<file path="config.mk">
export PLATFORM = asap7
export DESIGN_NAME = cd_limit_ctrl
export DESIGN_NICKNAME = d
export VERILOG_FILES = /design/src/rtl/cd_pkg.sv /design/src/rtl/cd_timeout_cnt.sv /design/src/rtl/cd_limit_ctrl.sv
export SDC_FILE = /design/constraint.sdc
export NUM_CORES = 1
export LEC_CHECK = 0
export BUFFER_PORTS_ARGS = -buffer_cell BUFx3_ASAP7_75t_R
export CORE_MARGIN = 1
export CORE_UTILIZATION = 25
export CORNER = BC
export DETAILED_ROUTE_END_ITERATION = 10
export GPL_TIMING_DRIVEN = 0
export PLACE_DENSITY = 0.47
export SETUP_SLACK_MARGIN = 50.0
export SYNTH_ARGS = -nofsm -noshare
export SYNTH_HDL_FRONTEND = slang
export SYNTH_SLANG_ARGS = --single-unit
</file>
<file path="constraint.sdc">
# times in ps, capacitances in fF
create_clock -name clk -period 244 [get_ports clk]
set_input_delay 24.4 -clock clk [delete_from_list [all_inputs] [get_ports clk]]
set_output_delay 24.4 -clock clk [all_outputs]
set_load 2 [all_outputs]
</file>
<file path="src/rtl/cd_pkg.sv">
// Shared constants and state encoding for the clock-divider limit control path.
package cd_pkg;
  localparam int CLK_MAX_WIDTH  = 32;
  localparam int CD_TIMEOUT_DEF = 1024;

  typedef enum logic [1:0] {IDLE, WAIT_EDGE, COMMIT} cd_lim_state_t;
endpackage

</file>
<file path="src/rtl/cd_timeout_cnt.sv">
// Clear/enable counter with a terminal-count flag at TIMEOUT-1; bounds the wait for a divider edge.
module cd_timeout_cnt import cd_pkg::*; #(
  parameter int TIMEOUT = CD_TIMEOUT_DEF
) (
  input  logic clk,
  input  logic rst_n,
  input  logic clr,
  input  logic en,
  output logic tc
);
  localparam int W = $clog2(TIMEOUT) + 1;
  localparam logic [W-1:0] TC_VAL = W'(TIMEOUT - 1);

  logic [W-1:0] cnt;

  always_ff @(posedge clk or negedge rst_n) begin
    if (!rst_n)   cnt <= '0;
    else if (clr) cnt <= '0;
    else if (en)  cnt <= cnt + W'(1);
  end

  assign tc = (cnt == TC_VAL);
endmodule

</file>
<file path="src/rtl/cd_limit_ctrl.sv">
// Range-checks divider limit requests and commits them just after a divided-clock toggle, or on timeout.
// Optional build macro: CD_LIMIT_CLAMP_EN (clamp out-of-range requests instead of rejecting them).
module cd_limit_ctrl import cd_pkg::*; #(
  parameter int               WIDTH         = CLK_MAX_WIDTH,
  parameter logic [WIDTH-1:0] MIN_LIMIT     = WIDTH'(1),
  parameter logic [WIDTH-1:0] MAX_LIMIT     = '1,
  parameter logic [WIDTH-1:0] DEFAULT_LIMIT = WIDTH'(2),
  parameter int               TIMEOUT       = CD_TIMEOUT_DEF
) (
  input  logic             clk,
  input  logic             rst_n,
  input  logic             req_valid,
  input  logic [WIDTH-1:0] req_limit,
  output logic             req_ready,
  input  logic             clkout_fb,
  output logic [WIDTH-1:0] limit,
  output logic             busy,
  output logic             upd_done,
  output logic             upd_forced,
  output logic             err
);
`ifdef CD_LIMIT_CLAMP_EN
  localparam bit CLAMP = 1'b1;
`else
  localparam bit CLAMP = 1'b0;
`endif

  cd_lim_state_t    state;
  logic [WIDTH-1:0] shadow;
  logic [WIDTH-1:0] acc_val;
  logic             clkout_q, tog, tc, forced_q;
  logic             hs, under, over, in_range;

  // Bounds equal to the type limits are skipped so no always-true compare is built.
  generate
    if (MIN_LIMIT == '0) begin : g_no_min
      assign under = 1'b0;
    end else begin : g_min
      assign under = (req_limit < MIN_LIMIT);
    end
    if (MAX_LIMIT == '1) begin : g_no_max
      assign over = 1'b0;
    end else begin : g_max
      assign over = (req_limit > MAX_LIMIT);
    end
  endgenerate

  assign in_range = !under && !over;
  assign hs       = req_valid && req_ready;
  assign tog      = clkout_fb ^ clkout_q;
  // Only reaches shadow when in range, unless clamping is built in.
  assign acc_val  = under ? MIN_LIMIT : (over ? MAX_LIMIT : req_limit);

  cd_timeout_cnt #(.TIMEOUT(TIMEOUT)) u_tmo (
    .clk   (clk),
    .rst_n (rst_n),
    .clr   (state != WAIT_EDGE),
    .en    (state == WAIT_EDGE),
    .tc    (tc)
  );

  always_ff @(posedge clk or negedge rst_n) begin
    if (!rst_n) begin
      state      <= IDLE;
      shadow     <= '0;
      limit      <= DEFAULT_LIMIT;
      clkout_q   <= 1'b0;
      forced_q   <= 1'b0;
      req_ready  <= 1'b1;
      busy       <= 1'b0;
      upd_done   <= 1'b0;
      upd_forced <= 1'b0;
      err        <= 1'b0;
    end else begin
      clkout_q   <= clkout_fb;
      upd_done   <= 1'b0;
      upd_forced <= 1'b0;
      err        <= 1'b0;
      case (state)
        IDLE: if (hs) begin
          err <= !in_range;
          if (in_range || CLAMP) begin
            shadow    <= acc_val;
            state     <= WAIT_EDGE;
            req_ready <= 1'b0;
            busy      <= 1'b1;
          end
        end
        // A toggle wins over a simultaneous timeout.
        WAIT_EDGE: if (tog || tc) begin
          forced_q <= !tog;
          state    <= COMMIT;
        end
        COMMIT: begin
          limit      <= shadow;
          upd_done   <= 1'b1;
          upd_forced <= forced_q;
          req_ready  <= 1'b1;
          busy       <= 1'b0;
          state      <= IDLE;
        end
        default: state <= IDLE;
      endcase
    end
  end
endmodule

</file>
Word level (Yosys, flattened, before mapping):

Index checks and enable logic that the tools add are counted.

* bits in registers: 84
* output and inout bits: 37
* logic and storage cells: 48

* $add $sub $neg: 1
* eq/ne operators: 7
* order comparisons: 1
* bitwise gates (word level): 2
* muxes and demuxes: 16
* reductions and logical operators: 10

Operators with widths (number)
* $lt 32x1->1 const B: 1
* $mux 11: 2
* $add 11x1->11 const B: 1
* $eq 11x10->1 const B: 1
* $reduce_and 3->1: 3
* $mux 1: 8
* $mux 2: 3
* $ne 2x2->1 const B: 3
* $pmux 1 s2: 2
* $pmux 2 s2: 1
* $reduce_bool 2->1: 2
* $eq 2x1->1 const B: 1
* $eq 2x2->1 const B: 1
* $logic_not 2->1: 1
* $ne 2x1->1 const B: 1
* $reduce_and 2->1: 1
* $logic_and 1x1->1: 1
* $logic_not 1->1: 1
* $logic_or 1x1->1: 1
* $not 1->1: 1
* $xor 1x1->1: 1

Depth between registers and ports, before layout:

Gate-level depths: netlist of the first run.

* depth in word-level cells: 4
* mapped depth: 7

By module:

A second synthesis of the first run with hierarchy kept.

* cells, all modules: 376
* area total of the unflattened synthesis: 56.191 µm²

Modules (own cells, without submodules)
* cd_limit_ctrl: sequential area each 27.673 µm², area an instance 47.822 µm², cells each 323, instances 1
* cd_timeout_cnt: sequential area each 4.170 µm², area an instance 8.369 µm², cells each 53, instances 1

Worst setup path before layout of the first run:

Ideal clock, no wire load.

* path kind: register -> register
* start point: register u_tmo.cnt[0]
* end point: register u_tmo.cnt[10]
* required time: 229.4 ps
* slack: 43.2 ps
* cell stages (with the launch flop): 6
* clock period less this slack: 200.8 ps
* data arrival time: 186.1 ps
* cell sequence: DFFASRHQNx1 -> OR5x1 -> OR4x1 -> OR3x1 -> XNOR2x1 -> AND2x2

* longest elaborated chain between the ends: 3

Ends and longest elaborated chain
* from (decl): line cd_timeout_cnt.sv:14 `logic [W-1:0] cnt;`
* from (signal assigned): line cd_timeout_cnt.sv:19 `else if (en) cnt <= cnt + W'(1);`
* $add 11x1->11: line cd_timeout_cnt.sv:19
* $mux 11: line cd_timeout_cnt.sv:19
* $mux 11: line cd_timeout_cnt.sv:18 `else if (clr) cnt <= '0;`

Every way passes these cells. The select of a mux whose other input is x is not followed.
A chain may end at the register's enable or synchronous reset.

Worst setup path in the final report of the first run:

* start point: input req_limit[14]
* end point: register shadow[5]

* longest elaborated chain between the ends: 3

Ends and longest elaborated chain
* from (decl): line cd_limit_ctrl.sv:13 `input logic [WIDTH-1:0] req_limit,`
* $lt 32x1->1: line cd_limit_ctrl.sv:39 `assign under = (req_limit < MIN_LIMIT);`
* $not 1->1 (no line)
* $reduce_and 3->1 (no line)
* to (signal assigned): line cd_limit_ctrl.sv:83 `shadow <= acc_val;`
* to (decl): line cd_limit_ctrl.sv:29 `logic [WIDTH-1:0] shadow;`

Every way passes these cells.

==> results of run 1 <==
## where the power goes
| part | leakage [nW] | total (mW) | switching (mW) | internal (mW) |
|---|---|---|---|---|
| Clock | 1.47 | 0.348 | 0.166 | 0.182 |
| Sequential | 9.66 | 0.954 | 0.134 | 0.819 |
| Combinational | 23.1 | 0.998 | 0.452 | 0.546 |
## worst max-delay path, stage by stage
cell                 delay, ps
BUFx2_ASAP7_75t_R           11
BUFx2_ASAP7_75t_R           13
BUFx3_ASAP7_75t_R           12
OR4x1_ASAP7_75t_R           26
OR5x1_ASAP7_75t_R           33
OR4x1_ASAP7_75t_R           25
BUFx3_ASAP7_75t_R           21
BUFx3_ASAP7_75t_R           26
AOI21x1_ASAP7_75t_R         11
AO21x2_ASAP7_75t_R          13
## layer usage
metal  vias up  global-route usage (%)  routed length [um]
M2        2113                    12.0                 522
M1        1443                       -                   -
M6           0                       0                   0
M7           -                       0                   0
M5           2                    1.49                  31
M4          37                    2.18                  82
M3         166                    10.1                 563
## worst max-delay path by stage
stage / from / endpoint / depth (start not counted) / slack, ps
floorplan: u_tmo.cnt[1] / u_tmo.cnt[10] / 5 / 47
global placement: req_limit[31] / shadow[6] / 8 / 30
detailed placement: req_limit[31] / shadow[6] / 8 / 30
CTS: u_tmo.cnt[3] / u_tmo.cnt[10] / 5 / 50
global route: state[1] / limit[28] / 6 / 50
finish: req_limit[14] / shadow[5] / 10 / 57
## flip-flops by register name, summed over array words and instances, names as in the netlist
name	count
upd_forced	1
u_tmo.cnt	11
busy	1
limit	32
req_ready	1
shadow	32
state	2
clkout_q	1
upd_done	1
err	1
forced_q	1
## logic make-up (layout without fill, tap and decap cells)
family	after synthesis	count (layout)
XOR/XNOR	5	5
buffers and inverters	63	212
AND/OR/NAND/NOR	71	71
AO/OA/AOI/OAI	104	104
flip-flops	84	84
other	1	84
## final cells by class
class | count | area [um^2]
Buffer | 18 | 1.62
Sequential cell | 84 | 31.8
Multi-Input combinational cell | 180 | 18.5
Tap cell | 108 | 3.15
Fill cell | 1026 | 140
Inverter | 45 | 1.98
Tie cell | 84 | 3.67
Clock buffer | 16 | 1.85
Timing Repair Buffer | 133 | 11.1
## cell usage in the layout, fill, tap and decap left out, types with 2 or more instances in the layout
cell	n
AND2x2_ASAP7_75t_R	6
AND3x1_ASAP7_75t_R	9
AND4x1_ASAP7_75t_R	2
AO21x1_ASAP7_75t_R	2
AO21x2_ASAP7_75t_R	30
AOI21x1_ASAP7_75t_R	31
BUFx12_ASAP7_75t_R	2
BUFx2_ASAP7_75t_R	65
BUFx3_ASAP7_75t_R	86
BUFx4_ASAP7_75t_R	9
BUFx6f_ASAP7_75t_R	3
DFFASRHQNx1_ASAP7_75t_R	84
INVx1_ASAP7_75t_R	44
NAND2x1_ASAP7_75t_R	36
OA21x2_ASAP7_75t_R	34
OAI21x1_ASAP7_75t_R	6
OR3x1_ASAP7_75t_R	4
OR4x1_ASAP7_75t_R	7
OR5x1_ASAP7_75t_R	5
TIEHIx1_ASAP7_75t_R	84
XOR2x2_ASAP7_75t_R	4
## repair_timing
item,in CTS,in global routing
setup buffers,4,4
hold endpoints to repair,33,37
endpoints found under the setup margin,33,14
resized for setup,3,0
hold buffers,43,9
pin swaps,2,1
cloned,0,0
## per-stage QoR
step                setup WS [ps]  utilization (%)
floorplan                    47.5                -
global placement             30.4             31.4
detailed placement           29.9             31.4
CTS                          50.0             33.9
global route                 50.4             34.6
finish                       56.9             34.6
==> flow_metrics.env, run 1 <==
export IMPL_run_status="complete, no violations"
export IMPL_slew_headroom_pct=76.7
export IMPL_min_delay_start="req_limit[26]"
export IMPL_netlist_top_cells_area="DFFASRHQNx1_ASAP7_75t_R (59%), AOI21x1_ASAP7_75t_R (6.7%), OA21x2_ASAP7_75t_R (6.4%), NAND2x1_ASAP7_75t_R (5.8%), AO21x2_ASAP7_75t_R (5.7%)"
export IMPL_numCtsBuffers=9
export IMPL_minimum_period_implied_by_the_final_worst_setup_slack_ps=187
export IMPL_placed_cell_area_um2=67.1
export IMPL_critical_path_class="in -> reg"
export IMPL_ff2ff_setup_slack_ps=57
export IMPL_post_synthesis_async_set_or_reset_flop_share_pct=100
export IMPL_dominant_cell_by_count_in_the_synthesized_netlist="DFFASRHQNx1_ASAP7_75t_R"
export IMPL_timing_hold_worst_endpoint="shadow[26]"
export IMPL_synth_fa_ha_area_share_pct=0
export IMPL_final_cell_count_no_fill=668
export IMPL_synthDominantAreaCellType="DFFASRHQNx1_ASAP7_75t_R"
export IMPL_critical_path_reg2reg_endpoint="shadow[19]"
export IMPL_worst_hold_path_num_cells=3
export IMPL_syn_mean_instance_area_um2=0.165
export IMPL_synth_comb_area_leader="compound AO/OA/AOI/OAI gates"
export IMPL_clock_tree_root_cell="BUFx4_ASAP7_75t_R"
export IMPL_max_cap_viols=0
export IMPL_worstSetupEndpointType="flop"
export IMPL_power_density_cell_area_nw_per_um2=31200
export IMPL_worstSkewPairLatency_ps=48
export IMPL_dp_cells=591
export IMPL_worst_slew_pin_slew_ps=74.6
export IMPL_timing_rr_start="req_ready"
export IMPL_die_height_um=16.7
export IMPL_maxSlewViolCount=0
export IMPL_global_route_wire_length_before_repair_um=1850
export IMPL_synthesized_area_fraction_occupied_by_ao_oa_aoi_and_oai_cells_pct=20.7
export IMPL_placement_io_buffers=72
export IMPL_ys_ff_latch=84
export IMPL_replace_congestion=0.534
export IMPL_globalRouteOverflowTotal=0
export IMPL_worst_clock_skew_ps=3.06
export IMPL_fin_worst_hold_slack_ps=3.40
export IMPL_arrival_ps=221
export IMPL_worst_r2r_path_depth=6
export IMPL_final_hold_violation_count=0
export IMPL_top_cell_type_s_share_of_synthesized_area_pct=59.0
export IMPL_cts_sinks=84
export IMPL_vdd_drop_max_mv=5.38
export IMPL_detailed_placement_wirelength_estimate_um=847
export IMPL_gr_usage_all_layers_pct=5.25
export IMPL_synthXorXnorAreaFrac_pct=1.51
export IMPL_drt_first_iter_violations=75
export IMPL_post_synth_most_frequent_cells="DFFASRHQNx1_ASAP7_75t_R (84), INVx1_ASAP7_75t_R (45), NAND2x1_ASAP7_75t_R (36)"
export IMPL_cts_buffer_depth=2
export IMPL_setup_tns_final_ps=0
export IMPL_detail_route_wirelength_um=1200
export IMPL_syn_instance_count=328
export IMPL_area_growth_syn_to_layout_pct=36.7
export IMPL_fin_nets=591
export IMPL_synth_seq_area_share_pct=59.0
export IMPL_die_width_um=16.7
export IMPL_max_freq_mhz=5340
export IMPL_critPathRequiredTime_ps=278
export IMPL_clkTransAtPathRegs_ps=18
export IMPL_design_power_total_mw=2.30
export IMPL_timing_hold_worst_class="in -> reg"
export IMPL_p_leak_nw=34.2
export IMPL_grt_pass1_vias=3564
export IMPL_ant_nets=0
export IMPL_synth_flop_cell="DFFASRHQNx1_ASAP7_75t_R"
export IMPL_synth_warnings=1
export IMPL_report_final_setup_viol=0
export IMPL_final_cell_area_um2=73.8
export IMPL_detail_route_vias_per_cell=5.63
export IMPL_detail_route_drc_violations=0
export IMPL_n_antenna_cell=0
export IMPL_overall_die_area_um2=279
export IMPL_rsz0062_at_grt="no"
export IMPL_synthDistinctLibCells=23
export IMPL_drtPass1Iterations=3
export IMPL_setup_worst_path_start_class="input pin"
export IMPL_vias=3761
export IMPL_fp_row_count=54
export IMPL_final_period_utilization_pct=76.7
export IMPL_cts_max_level=3
export IMPL_cts_tree="done"
export IMPL_drive_above_1_share_pct=43.8
export IMPL_initial_standard_cell_utilization_of_the_core_pct=25.3
export IMPL_grt_max_degree=85
export IMPL_wl_per_cell_um=1.80
export IMPL_crit_fanout=10
export IMPL_synth_simple_area_share_pct=12.1
export IMPL_top_level_ports=73
export IMPL_cell_area_after_synthesis_um2=54.0
export IMPL_core_region_area_um2=213
Note: power is estimated with default switching activity, not from simulation.
==> run 2, diff against run 1 <==
Settings changed: ABC_AREA from default to 1, PLACE_DENSITY 0.47 to 0.48.
Clock period 244 ps to 160 ps, I/O delays scaled along.
==> run 2 against run 1 <==
Compared with the run above: the flow now finishes with violations (negative hold slack, negative setup slack); critical path depth down 2; flip-flop and latch count is the same; routed wire length is 11% higher; non-clock buffer count increased by 88; largest cell class unchanged.
==> flow_metrics.env, run 2 <==
export IMPL_run_status="complete, but fails checks"
export IMPL_violations="negative hold slack, negative setup slack"
export IMPL_overall_die_area_um2=307
export IMPL_final_cell_count_no_fill=868
export IMPL_dominant_cell_by_count_in_the_synthesized_netlist="NAND2x1_ASAP7_75t_R"
export IMPL_layout_top_registers="limit (32), shadow (32), u_tmo.cnt (11)"
export IMPL_clkTransAtPathRegs_ps=19
export IMPL_drt_first_iter_violations=84
export IMPL_critical_path_reg2reg_endpoint="shadow[1]"
export IMPL_synth_warnings=1
export IMPL_area_growth_syn_to_layout_pct=55.2
export IMPL_dp_cells=699
export IMPL_worstSetupEndpointType="flop"
export IMPL_max_freq_mhz=5700
export IMPL_layout_cells_most_common="BUFx3_ASAP7_75t_R"
export IMPL_n_antenna_cell=0
export IMPL_worst_r2r_path_depth=8
export IMPL_replace_congestion=0.522
export IMPL_numCtsBuffers=9
export IMPL_grt_max_degree=85
export IMPL_netlist_top_cells_area="DFFASRHQNx1_ASAP7_75t_R (53%), NAND2x1_ASAP7_75t_R (15%), NOR2x1_ASAP7_75t_R (9.0%), INVx1_ASAP7_75t_R (6.0%), AO21x1_ASAP7_75t_R (5.1%)"
export IMPL_slew_headroom_pct=26.4
export IMPL_vdd_drop_max_mv=9.30
export IMPL_power_density_cell_area_nw_per_um2=41700
export IMPL_timing_hold_worst_class="in -> async"
export IMPL_detail_route_drc_violations=0
export IMPL_global_route_wire_length_before_repair_um=2160
export IMPL_clock_tree_root_cell="BUFx4_ASAP7_75t_R"
export IMPL_worst_clock_skew_ps=2.92
export IMPL_globalRouteOverflowTotal=0
export IMPL_critical_path_class="reg -> reg"
export IMPL_detail_route_wirelength_um=1330
export IMPL_die_width_um=17.5
export IMPL_most_frequent_cells_in_the_layout="BUFx3_ASAP7_75t_R (126), NAND2x1_ASAP7_75t_R (88), DFFASRHQNx1_ASAP7_75t_R (84), TIEHIx1_ASAP7_75t_R (84), BUFx2_ASAP7_75t_R (82)"
export IMPL_ff2ff_setup_slack_ps=-15
export IMPL_synthDominantAreaCellType="DFFASRHQNx1_ASAP7_75t_R"
export IMPL_fillCellCount=1232
export IMPL_report_final_setup_viol=56
export IMPL_syn_instance_count=430
export IMPL_top_level_ports=73
export IMPL_worstSkewPairLatency_ps=48
export IMPL_grt_pass1_vias=4502
export IMPL_worst_slew_pin_slew_ps=235
export IMPL_vias=4464
export IMPL_final_hold_violation_count=3
export IMPL_cts_tree="done"
export IMPL_setup_tns_final_ps=-576
export IMPL_initial_standard_cell_utilization_of_the_core_pct=25.3
export IMPL_final_period_utilization_pct=110
export IMPL_drtPass1Iterations=3
export IMPL_cts_buffer_depth=2
export IMPL_fin_ws_ps=-15.3
export IMPL_ant_nets=0
export IMPL_arrival_ps=210
export IMPL_fin_nets=785
export IMPL_wl_per_cell_um=1.54
export IMPL_p_leak_nw=53.1
export IMPL_critPathRequiredTime_ps=195
export IMPL_minimum_period_implied_by_the_final_worst_setup_slack_ps=175
export IMPL_timing_rr_start="req_ready"
export IMPL_gr_usage_all_layers_pct=5.58
export IMPL_cts_sinks=84
export IMPL_syn_mean_instance_area_um2=0.140
export IMPL_rsz0062_at_grt="yes"
export IMPL_detail_route_vias_per_cell=5.14
export IMPL_synth_seq_area_share_pct=52.9
export IMPL_ys_ff_latch=84
export IMPL_setup_worst_path_start_class="flop"
export IMPL_placed_cell_area_um2=74.9
export IMPL_synthDistinctLibCells=22
export IMPL_synth_flop_cell="DFFASRHQNx1_ASAP7_75t_R"
export IMPL_fp_row_count=57
export IMPL_post_synth_most_frequent_cells="NAND2x1_ASAP7_75t_R (101), DFFASRHQNx1_ASAP7_75t_R (84), INVx1_ASAP7_75t_R (82)"
export IMPL_final_cell_area_um2=93.4
export IMPL_cts_max_level=3
export IMPL_core_region_area_um2=238
export IMPL_drive_above_1_share_pct=43.5
export IMPL_post_synthesis_async_set_or_reset_flop_share_pct=100
export IMPL_detailed_placement_wirelength_estimate_um=855
export IMPL_design_power_total_mw=3.89
export IMPL_die_height_um=17.5
export IMPL_placement_io_buffers=72
export IMPL_max_cap_viols=0
export IMPL_maxSlewViolCount=0
export IMPL_cell_area_after_synthesis_um2=60.2
export IMPL_top_cell_type_s_share_of_synthesized_area_pct=52.9
export IMPL_fin_worst_hold_slack_ps=-12.1
export IMPL_crit_fanout=7
==> run 2: per-layer routing <==
layer | GRT usage [%] | wire [um] | up-vias
M7 | 0 | 0 | -
M6 | 0 | 0 | 0
M5 | 1.41 | 40 | 0
M4 | 1.98 | 77 | 49
M3 | 11.5 | 671 | 157
M2 | 12.4 | 545 | 2450
M1 | - | - | 1808
==> run 2: worst max-delay path, cell delays in order, from the launching register on <==
cell	delay [ps]
DFFASRHQNx1_ASAP7_75t_R	50
INVx3_ASAP7_75t_R	8
AND4x2_ASAP7_75t_R	30
INVx2_ASAP7_75t_R	7
AOI21x1_ASAP7_75t_R	10
BUFx6f_ASAP7_75t_R	18
BUFx6f_ASAP7_75t_R	18
NAND2x1_ASAP7_75t_R	8
NAND2x1_ASAP7_75t_R	8
==> run 2: cell type report <==
cell class                 count  area (um^2)  area share (%)
clock buffer                  13         1.53            1.64
tap                          114         3.32            3.56
timing repair buffer         225         20.4            21.9
buffer                        14         2.97            3.18
inverter                      85         3.94            4.21
tie                           84         3.67            3.93
sequential                    84         31.8            34.1
multi-input combinational    246         25.5            27.3
clock inverter                 3        0.219           0.234
==> run 2: metrics by stage <==
stage	util [%]	setup WS, ps
2_1_floorplan	-	-13.0
5_1_grt	39.3	-20.1
4_1_cts	38.0	-14.2
3_5_place_dp	31.5	-25.2
6_report	39.3	-15.3
3_3_place_gp	31.5	-24.1
==> run 2: power breakdown <==
group	switching, mW	total (mW)	internal (mW)
Sequential	0.129	1.22	1.09
Combinational	1.00	2.15	1.14
Clock	0.279	0.523	0.244
==> run 2: cells by family (layout without fill, tap and decap cells) <==
kind of cell / Yosys count / in the layout / synth area share (%)
AOI/OAI and AO/OA: 47 / 47 / 7.36
xor gates and xnor gates: 1 / 1 / 0.266
buffers and inverters: 99 / 340 / 8.72
DFF: 84 / 84 / 52.9
other: 1 / 84 / 0.0727
and+or+nand+nor: 198 / 198 / 30.7
==> run 2: what timing repair did <==
| action | CTS | global route |
|---|---|---|
| setup buffers | 51 | 12 |
| pin swaps | 9 | 17 |
| hold buffers | 72 | 8 |
| cloned | 9 | 1 |
| hold endpoints to repair | 34 | 8 |
| endpoints found under the setup margin | 118 | 119 |
| resized for setup | 53 | 28 |
==> run 2: worst max path at each step <==
stage / to / from / slack, ps / depth (start not counted)
finish: shadow[1] / req_ready / -15 / 8
floorplan: shadow[10] / req_ready / -13 / 7
detailed placement: shadow[17] / req_ready / -25 / 7
global placement: shadow[6] / req_ready / -24 / 7
global route: shadow[22] / req_ready / -20 / 8
CTS: shadow[17] / req_ready / -14 / 8
==> run 3, diff against run 2 <==
Settings changed: PLACE_DENSITY 0.48 to 0.5.
==> run 3 against run 2 <==
Compared with the run above: the flow still finishes with violations (negative hold slack, negative setup slack); die area did not move; core utilization fell by 0.16 points; maximum frequency fell by 0.68%; cell area fell by 0.41%; sequential power barely moved; total power fell by 0.76%.
==> flow_metrics.env, run 3 (synthesis results as in run 2) <==
export IMPL_most_frequent_cells_in_the_layout="BUFx3_ASAP7_75t_R (128), DFFASRHQNx1_ASAP7_75t_R (84), TIEHIx1_ASAP7_75t_R (84)"
export IMPL_die_width_um=17.5
export IMPL_violations="negative hold slack, negative setup slack"
export IMPL_maxSlewViolCount=0
export IMPL_power_density_cell_area_nw_per_um2=41500
export IMPL_drtPass1Iterations=2
export IMPL_ant_nets=0
export IMPL_p_leak_nw=53.0
export IMPL_run_status="complete, but fails checks"
export IMPL_slowest_delay_ps=50
export IMPL_layout_top_registers="limit (32), shadow (32), u_tmo.cnt (11)"
export IMPL_cpLargestDelayFamily="flip-flops"
export IMPL_final_hold_violation_count=2
export IMPL_overall_die_area_um2=307
export IMPL_fin_nets=778
export IMPL_cell_chain_of_the_critical_path="INVx3 -> AND4x2 -> INVx2 -> AOI21x1 -> BUFx6f -> BUFx12f -> NAND2x2 -> NAND2x1"
export IMPL_worst_r2r_path_depth=8
export IMPL_wl_m4_um=85
export IMPL_setup_worst_path_start_class="flop"
export IMPL_timing_rr_start="req_ready"
export IMPL_placement_io_buffers=72
export IMPL_critPathLaunch="req_ready"
export IMPL_critical_path_reg2reg_endpoint="shadow[5]"
export IMPL_slew_headroom_pct=29.1
export IMPL_die_height_um=17.5
export IMPL_n_antenna_cell=0
export IMPL_critPathRequiredTime_ps=194
export IMPL_clock_tree_root_cell="BUFx4_ASAP7_75t_R"
export IMPL_drt_first_iter_violations=31
export IMPL_timing_hold_worst_class="in -> async"
export IMPL_detail_route_wirelength_um=1340
export IMPL_fin_ws_ps=-16.5
export IMPL_cts_max_level=3
export IMPL_fin_worst_hold_slack_ps=-2.08
export IMPL_cts_tree="done"
export IMPL_worstSetupEndpointType="flop"
export IMPL_layout_cells_most_common="BUFx3_ASAP7_75t_R"
export IMPL_detail_route_drc_violations=0
export IMPL_replace_congestion=0.523
export IMPL_grt_max_degree=85
export IMPL_cts_buffer_depth=2
export IMPL_detailed_placement_wirelength_estimate_um=861
export IMPL_rsz0062_at_grt="yes"
export IMPL_max_cap_viols=0
export IMPL_grt_pass1_vias=4387
export IMPL_crit_fanout=5
export IMPL_globalRouteOverflowTotal=0
export IMPL_gr_usage_all_layers_pct=5.55
export IMPL_placed_cell_area_um2=74.9
export IMPL_top_level_ports=73
export IMPL_worst_clock_skew_ps=2.44
export IMPL_drive_above_1_share_pct=44.2
export IMPL_critical_path_class="reg -> reg"
export IMPL_core_region_area_um2=238
export IMPL_minimum_period_implied_by_the_final_worst_setup_slack_ps=177
export IMPL_wl_m2_um=522
export IMPL_cts_sinks=84
export IMPL_global_route_wire_length_before_repair_um=2130
export IMPL_fp_row_count=57
export IMPL_dr_wl_m3_um=681
export IMPL_worstSkewPairLatency_ps=47
export IMPL_vdd_drop_max_mv=8.94
export IMPL_area_growth_syn_to_layout_pct=54.6
export IMPL_final_cell_area_um2=93.0
export IMPL_max_freq_mhz=5670
export IMPL_timing_critical_path_slowest_stage_cell="DFFASRHQNx1_ASAP7_75t_R"
export IMPL_arrival_ps=210
export IMPL_clkTransAtPathRegs_ps=18
export IMPL_wl_per_cell_um=1.56
export IMPL_timing_critical_path_buf_inv=4
export IMPL_final_period_utilization_pct=110
export IMPL_numCtsBuffers=9
export IMPL_vias=4386
export IMPL_layout_core_utilization_pct=39.1
export IMPL_detail_route_vias_per_cell=5.11
export IMPL_report_final_setup_viol=34
export IMPL_worst_slew_pin_slew_ps=227
export IMPL_ff2ff_setup_slack_ps=-17
export IMPL_initial_standard_cell_utilization_of_the_core_pct=25.3
[run 3: worst max path at each step]
stage / end / slack [ps] / depth (start not counted)
after global placement: shadow[19] / -23 / 7
final: shadow[5] / -17 / 8
after global routing: shadow[24] / -22 / 8
after detailed placement: shadow[19] / -24 / 7
after CTS: shadow[20] / -16 / 8
after floorplan: shadow[10] / -13 / 7
[run 3: layout make-up]
| class | count | area, um^2 |
|---|---|---|
| Clock buffer | 12 | 1.56 |
| Fill cell | 1224 | 145 |
| Multi-Input combinational cell | 246 | 26.1 |
| Timing Repair Buffer | 218 | 19.8 |
| Tie cell | 84 | 3.67 |
| Inverter | 85 | 3.94 |
| Tap cell | 114 | 3.32 |
| Buffer | 14 | 2.74 |
| Clock inverter | 1 | 0.0729 |
| Sequential cell | 84 | 31.8 |
[run 3: repair_timing]
action	4_1_cts	5_1_grt
setup endpoints to repair	118	119
cloned	9	1
resized for setup	62	30
setup buffers	55	9
hold buffers	67	5
endpoints found under the hold margin	33	5
pin swaps	35	30
[run 3: where the power goes]
part / switching, mW / leakage, nW / internal [mW]
Clock: 0.255 / 1.34 / 0.250
Sequential: 0.128 / 9.22 / 1.09
Combinational: 1.01 / 42.4 / 1.12
Total: 1.40 / 53.0 / 2.47
[run 3: stage by stage]
stage	hold slack, ps	total power, mW	cells	worst slack, ps	setup TNS [ps]
final	-2.08	3.86	858	-16.5	-447
after global placement	17.4	2.77	699	-22.5	-734
after detailed placement	17.6	2.78	699	-23.9	-777
after CTS	0.139	3.76	843	-16.3	-441
after floorplan	-9.79	2.41	513	-13.0	-350
after global routing	0.179	4.01	858	-22.0	-697
[run 3: metal layers]
metal  track usage [%]  share of wire, %
M2                12.2                39
M7                   0                 0
M5                1.69               3.5
M6                   0                 0
M3                11.4                51
M4                1.90               6.4
